## src/rtl/module_ram_responder.sv

```systemverilog
// 256x8 CPU data RAM with a byte-stream program loader that holds the CPU while it owns the array.
// Reads: 1 clk_qzt latency. Loader: ld_ready/ld_valid, one byte per cycle. Optional RAM_WPROT_EN adds a write-protect window.
module module_ram_responder #(
  parameter int ADDR_W = 8,
  parameter int DATA_W = 8
) (
  input  logic              clk_qzt,
  input  logic              reset_n,
  input  logic              en,
  input  logic              clk_in,
  input  logic [ADDR_W-1:0] mem_addr,
  input  logic [DATA_W-1:0] mem_wdata,
  input  logic              write_en,
  output logic [DATA_W-1:0] mem_rdata,
  input  logic              ld_start,
  input  logic [ADDR_W-1:0] ld_base,
  input  logic [ADDR_W:0]   ld_len,
  input  logic              ld_valid,
  input  logic [DATA_W-1:0] ld_data,
  output logic              ld_ready,
  output logic              ld_done,
`ifdef RAM_WPROT_EN
  output logic              wp_err,
`endif
  output logic              cpu_hold
);

  localparam int DEPTH = 1 << ADDR_W;
  localparam logic [ADDR_W:0] DEPTH_L = {1'b1, {ADDR_W{1'b0}}};
  localparam logic [ADDR_W:0] ONE_L   = {{ADDR_W{1'b0}}, 1'b1};

  typedef enum logic [1:0] {IDLE, LOAD, DONE} state_t;

  state_t            state;
  logic [ADDR_W-1:0] ptr;
  logic [ADDR_W:0]   cnt;
  logic [ADDR_W:0]   len_clamped;
  logic              clk_in_q;
  logic              step;
  logic              start_load;
  logic              ld_write;
  logic              last_byte;
  logic              cpu_write_req;
  logic              cpu_write;

  logic [DATA_W-1:0] mem [DEPTH];

  assign step          = en & clk_in & ~clk_in_q;
  assign len_clamped   = (ld_len > DEPTH_L) ? DEPTH_L : ld_len;
  assign start_load    = (state == IDLE) && ld_start && (ld_len != '0);
  assign ld_write      = (state == LOAD) && ld_valid;
  assign last_byte     = ld_write && (cnt == ONE_L);
  // CPU writes only land in IDLE, so a loader byte always wins the array.
  assign cpu_write_req = step && write_en && (state == IDLE);

`ifdef RAM_WPROT_EN
  logic [ADDR_W-1:0] base_q;
  logic [ADDR_W-1:0] wp_lo;
  logic [ADDR_W-1:0] wp_hi;
  logic              wp_vld;
  logic              in_window;

  // Window may wrap past the top of the array, in which case lo > hi.
  always_comb begin
    in_window = 1'b0;
    if (wp_vld) begin
      if (wp_lo <= wp_hi)
        in_window = (mem_addr >= wp_lo) && (mem_addr <= wp_hi);
      else
        in_window = (mem_addr >= wp_lo) || (mem_addr <= wp_hi);
    end
  end

  assign cpu_write = cpu_write_req && !in_window;

  always_ff @(posedge clk_qzt or negedge reset_n) begin
    if (!reset_n) begin
      base_q <= '0;
      wp_lo  <= '0;
      wp_hi  <= '0;
      wp_vld <= 1'b0;
      wp_err <= 1'b0;
    end else begin
      if (start_load)
        base_q <= ld_base;
      if ((state == IDLE) && ld_start)
        wp_err <= 1'b0;
      else if (cpu_write_req && in_window)
        wp_err <= 1'b1;
      if (last_byte) begin
        wp_vld <= 1'b1;
        wp_lo  <= base_q;
        wp_hi  <= ptr;
      end
    end
  end
`else
  assign cpu_write = cpu_write_req;
`endif

  always_ff @(posedge clk_qzt) begin
    if (ld_write)
      mem[ptr] <= ld_data;
    else if (cpu_write)
      mem[mem_addr] <= mem_wdata;
  end

  always_ff @(posedge clk_qzt or negedge reset_n) begin
    if (!reset_n) begin
      state     <= IDLE;
      ptr       <= '0;
      cnt       <= '0;
      ld_ready  <= 1'b0;
      ld_done   <= 1'b0;
      cpu_hold  <= 1'b0;
      clk_in_q  <= 1'b0;
      mem_rdata <= '0;
    end else begin
      if (en)
        clk_in_q <= clk_in;
      mem_rdata <= mem[mem_addr];
      case (state)
        IDLE: begin
          if (start_load) begin
            state    <= LOAD;
            ptr      <= ld_base;
            cnt      <= len_clamped;
            ld_ready <= 1'b1;
            cpu_hold <= 1'b1;
          end
        end
        LOAD: begin
          if (ld_write) begin
            ptr <= ptr + 1'b1;
            cnt <= cnt - 1'b1;
            if (last_byte) begin
              state    <= DONE;
              ld_ready <= 1'b0;
              ld_done  <= 1'b1;
              cpu_hold <= 1'b0;
            end
          end
        end
        DONE: begin
          ld_done <= 1'b0;
          state   <= IDLE;
        end
        default: state <= IDLE;
      endcase
    end
  end

endmodule
```

## config.mk

```make
export PLATFORM = asap7
export DESIGN_NAME = module_ram_responder
export DESIGN_NICKNAME = d
export VERILOG_FILES = /design/src/rtl/module_ram_responder.sv
export SDC_FILE = /design/constraint.sdc
export NUM_CORES = 2
export LEC_CHECK = 0
export ABC_AREA = 1
export BUFFER_PORTS_ARGS = -buffer_cell BUFx4_ASAP7_75t_R
export CORE_ASPECT_RATIO = 1.1
export CORE_MARGIN = 1
export CORE_UTILIZATION = 49
export CORNER = TC
export DETAILED_ROUTE_END_ITERATION = 6
export PLACE_DENSITY = 0.67
export SYNTH_ARGS = -nofsm -noshare
export SYNTH_HDL_FRONTEND = slang
export SYNTH_SLANG_ARGS = --single-unit
```

## constraint.sdc

```tcl
# times in ps, capacitances in fF
create_clock -name clk_qzt -period 451 [get_ports clk_qzt]
set_input_delay 90.2 -clock clk_qzt [delete_from_list [all_inputs] [get_ports clk_qzt]]
set_output_delay 90.2 -clock clk_qzt [all_outputs]
set_load 10 [all_outputs]
```

==> summary.md <==
| Metric | Value |
|---|---|
| Switching power share of the total | 0.346 |
| P_int | 15.8 mW |
| Clock latency at the later pin of the worst-skew pair | 135 ps |
| Async SR Flop Fraction | 0.0144 |
| CTS clk-pin slew, worst paths | 17 ps |
| Pins Over Slew Limit | 0 |
| DIE WIDTH | 60.7 µm |
| CTS Root Cell | BUFx16f |
| Clock Tree Buf Depth | 4 |
| Filler cells | 18700 |
| Vias in the first global route | 110000 |
| Run status | finished, violations left |
| Layout area overhead | 9.78% |
| Worst setup EP type | flop |
| Largest net degree at the start of global routing | 59 |
| Crit-path cells | NAND2x2 -> NOR3x2 -> BUFx6f -> AND2x2 -> AOI21x1 -> NOR2x2 -> BUFx6f -> INVx2 -> NOR2x2 -> BUFx12f -> BUFx24 -> AO21x1 -> NAND2x1 |
| Diodes inserted | 0 |
| Wl on M2 | 18100 µm |
| Lkg Pwr | 1900 nW |
| Cell variety after synth | 42 |
| Routed wl M4 | 5120 µm |
| WP data required | 559 ps |
| Top-area cell type share of the netlist area | 0.322 |
| H-tree depth | 3 |
| Power per cell area | 11900 nW/µm² |
| Slew @ Worst Pin | 224 ps |
| Max-cap viol count | 0 |
| Num Clock Sinks | 2078 |
| Fin. Hold Viols | 0 |
| Vias after detailed routing | 129000 |
| Period minus WS final | 457 ps |
| Proportion of layout cells with a drive suffix above 1 | 0.193 |
| WL final | 47900 µm |
| Sequential share of the synthesized area | 0.328 |
| GRT Total Usage | 0.136 |
| Synthesis Warnings | 1 |
| Worst relative slew slack | 0.300 |
| RSZ-0062 raised after global routing | true |
| Starting Density | 0.492 |
| I/O Buffers | 58 |
| CTS Buf Count | 118 |
| Cell type with the largest total area after synthesis | DFFHQNx1 |
| IO Count | 59 |
| Switching pwr | 8.37 mW |
| Worst vdd ir | 6.31 mV |
| M3 wire length | 24000 µm |
| Via/cell ratio | 8.31 |
| Largest fanout on the critical path | 13 |
| CTS tree | built |
| Area contributors post-synth | DFFHQNx1 32%, NAND3x1 16%, NAND2x1 12% |
| GPL Wtd Cong | 0.591 |
| Mapped cell area | 1850 µm² |
| Post-synth top flop | DFFHQNx1 |
| DR DRC count | 0 |
| Setup Crit Path Kind | flop to flop |
| Pre-CTS setup slack | -46.7 ps |
| Hold/Removal Path Class | primary input to async pin |
| Final Setup Violations | 63 |
| Sum Neg Setup Slack | -129 ps |
| Crit path DAT | 565 ps |
| Worst r2r src | state[1]$_DFFE_PN0P_ |
| Gate Count Post-Synth | 14300 |
| Sequential share of power | 0.414 |
| Crit share post-route | 1.01 |
| CP max stage delay | 71 ps |
| GRT overflow | 0 |
| Dpl hpwl | 33200 µm |
| Die height | 66.5 µm |
| Synth Register Bits | 2078 |
| Core Rows | 238 |
| Max Freq | 2.19 GHz |
| Core Area | 3760 µm² |
| Hold_ws | 29.6 ps |
| Avg Cell Area, Syn | 0.130 µm² |
| Nets | 14800 |
| DR iter-0 viols | 2475 |
| Drt pass-1 iters | 7 |
| Combinational Power Share | 0.374 |
| Worst Skew | 16.0 ps |
| Power, Total | 24.2 mW |
| Post-route cell area | 2040 µm² |
| Clk pwr share | 0.212 |
| Die Area | 4030 µm² |
| CP startpoint kind | flop |
| First-pass GRT wire length | 68300 µm |
| Setup slack after layout | -5.99 ps |
| Failing checks | setup timing |
| Remaining antenna violation count | 0 |
| Slowest library cell on the worst path | DFFASRHQNx1 |
| Routed WL per cell | 3.08 µm |
| Beginning of the critical path | state[1]$_DFFE_PN0P_ |
| Dpl cell area | 1940 µm² |
critical path, delay by kind of cell (launching register included):
family | cells | cell delay (ps)
simple gates | 6 | 134
flops | 1 | 71
compound gates | 2 | 58
buf+inv | 5 | 140
flip-flops by register name (all words and copies together) (netlist names):
| register | count |
|---|---|
| clk_in_q | 1 |
| mem | 2048 |
| mem_rdata | 8 |
| cpu_hold | 1 |
| cnt | 9 |
| ptr | 8 |
| state | 2 |
| ld_done | 1 |
what timing repair did:
item	in CTS	in global routing
pin swaps	3	61
gates cloned	0	45
resized for setup	1	234
endpoints found under the setup margin	29	1215
endpoints found under the hold margin	52	0
hold buffers	45	0
setup buffers	2	103
cell usage after synthesis (all sizes together) (101+ instances only):
cell / number
NAND2: 2703
DFFHQN: 2048
AO21: 1914
NAND3: 1828
BUF: 1455
NOR2: 1166
OAI21: 795
INV: 712
AOI21: 602
OA21: 496
AND2: 116
AOI211: 101
through the flow:
stage,utilization,instances
2_1_floorplan,-,14300
3_3_place_gp,0.514,15200
3_5_place_dp,0.514,15200
4_1_cts,0.532,15400
5_1_grt,0.541,15600
6_report,0.541,15600
final timing paths:
check	end	slack, ps	cells after the start
max in group asynchronous	mem_rdata[2]$_DFF_PN0_	355	3
min reg2reg	ptr[2]$_DFFE_PN0P_	57	1
max reg2reg	mem[174][3]$_DFFE_PP_	-6	13
min in group clk_qzt	state[1]$_DFFE_PN0P_	33	5
max	mem[174][3]$_DFFE_PP_	-6	13
min	cnt[2]$_DFFE_PN0P_	30	3
kinds of logic after synthesis:
family / synth area share
and+or+nand+nor: 0.363
AOI/OAI and AO/OA: 0.220
buffers and inverters: 0.0885
DFF: 0.328
xor gates and xnor gates: 0.0000865
other: 0.0000236
per-layer routing:
layer / up-vias / track usage / share of wire
M2: 73600 / 0.339 / 0.38
M7: - / 0 / 0
M4: 436 / 0.0196 / 0.11
M3: 7444 / 0.286 / 0.50
M5: 4 / 0.0134 / 0.014
M1: 47800 / - / -
M6: 0 / 0 / 0.000083
layout by cell type, fill, tap and decap left out, drive strengths merged, types with 101 or more instances in the layout:
cell type and instances:
AND2 116, AO21 1914, AOI21 602, AOI211 101
BUF 1933, DFFHQN 2048, INV 741, NAND2 2703
NAND3 1828, NOR2 1166, OA21 496, OAI21 795
power groups by stage:
stage	clock network [mW]	logic (mW)	registers, mW
2_1_floorplan	0	7.27	10.1
3_3_place_gp	0	8.57	10.2
3_5_place_dp	0	8.65	10.2
4_1_cts	5.12	8.69	10.0
5_1_grt	5.28	9.39	10.1
6_report	5.12	9.03	10.0
area by class of cell:
cell class / count / area [µm²] / share of cell area
Tie cell: 30 / 1.31 / 0.000645
Sequential cell: 2078 / 609 / 0.299
Timing Repair inverter: 5 / 0.481 / 0.000236
Multi-Input combinational cell: 10100 / 1080 / 0.532
Clock buffer: 182 / 61.3 / 0.0301
Tap cell: 716 / 20.9 / 0.0103
Timing Repair Buffer: 1751 / 224 / 0.110
Inverter: 712 / 32.8 / 0.0161
Clock inverter: 27 / 3.22 / 0.00158
Note: power is estimated with default switching activity, not from simulation.
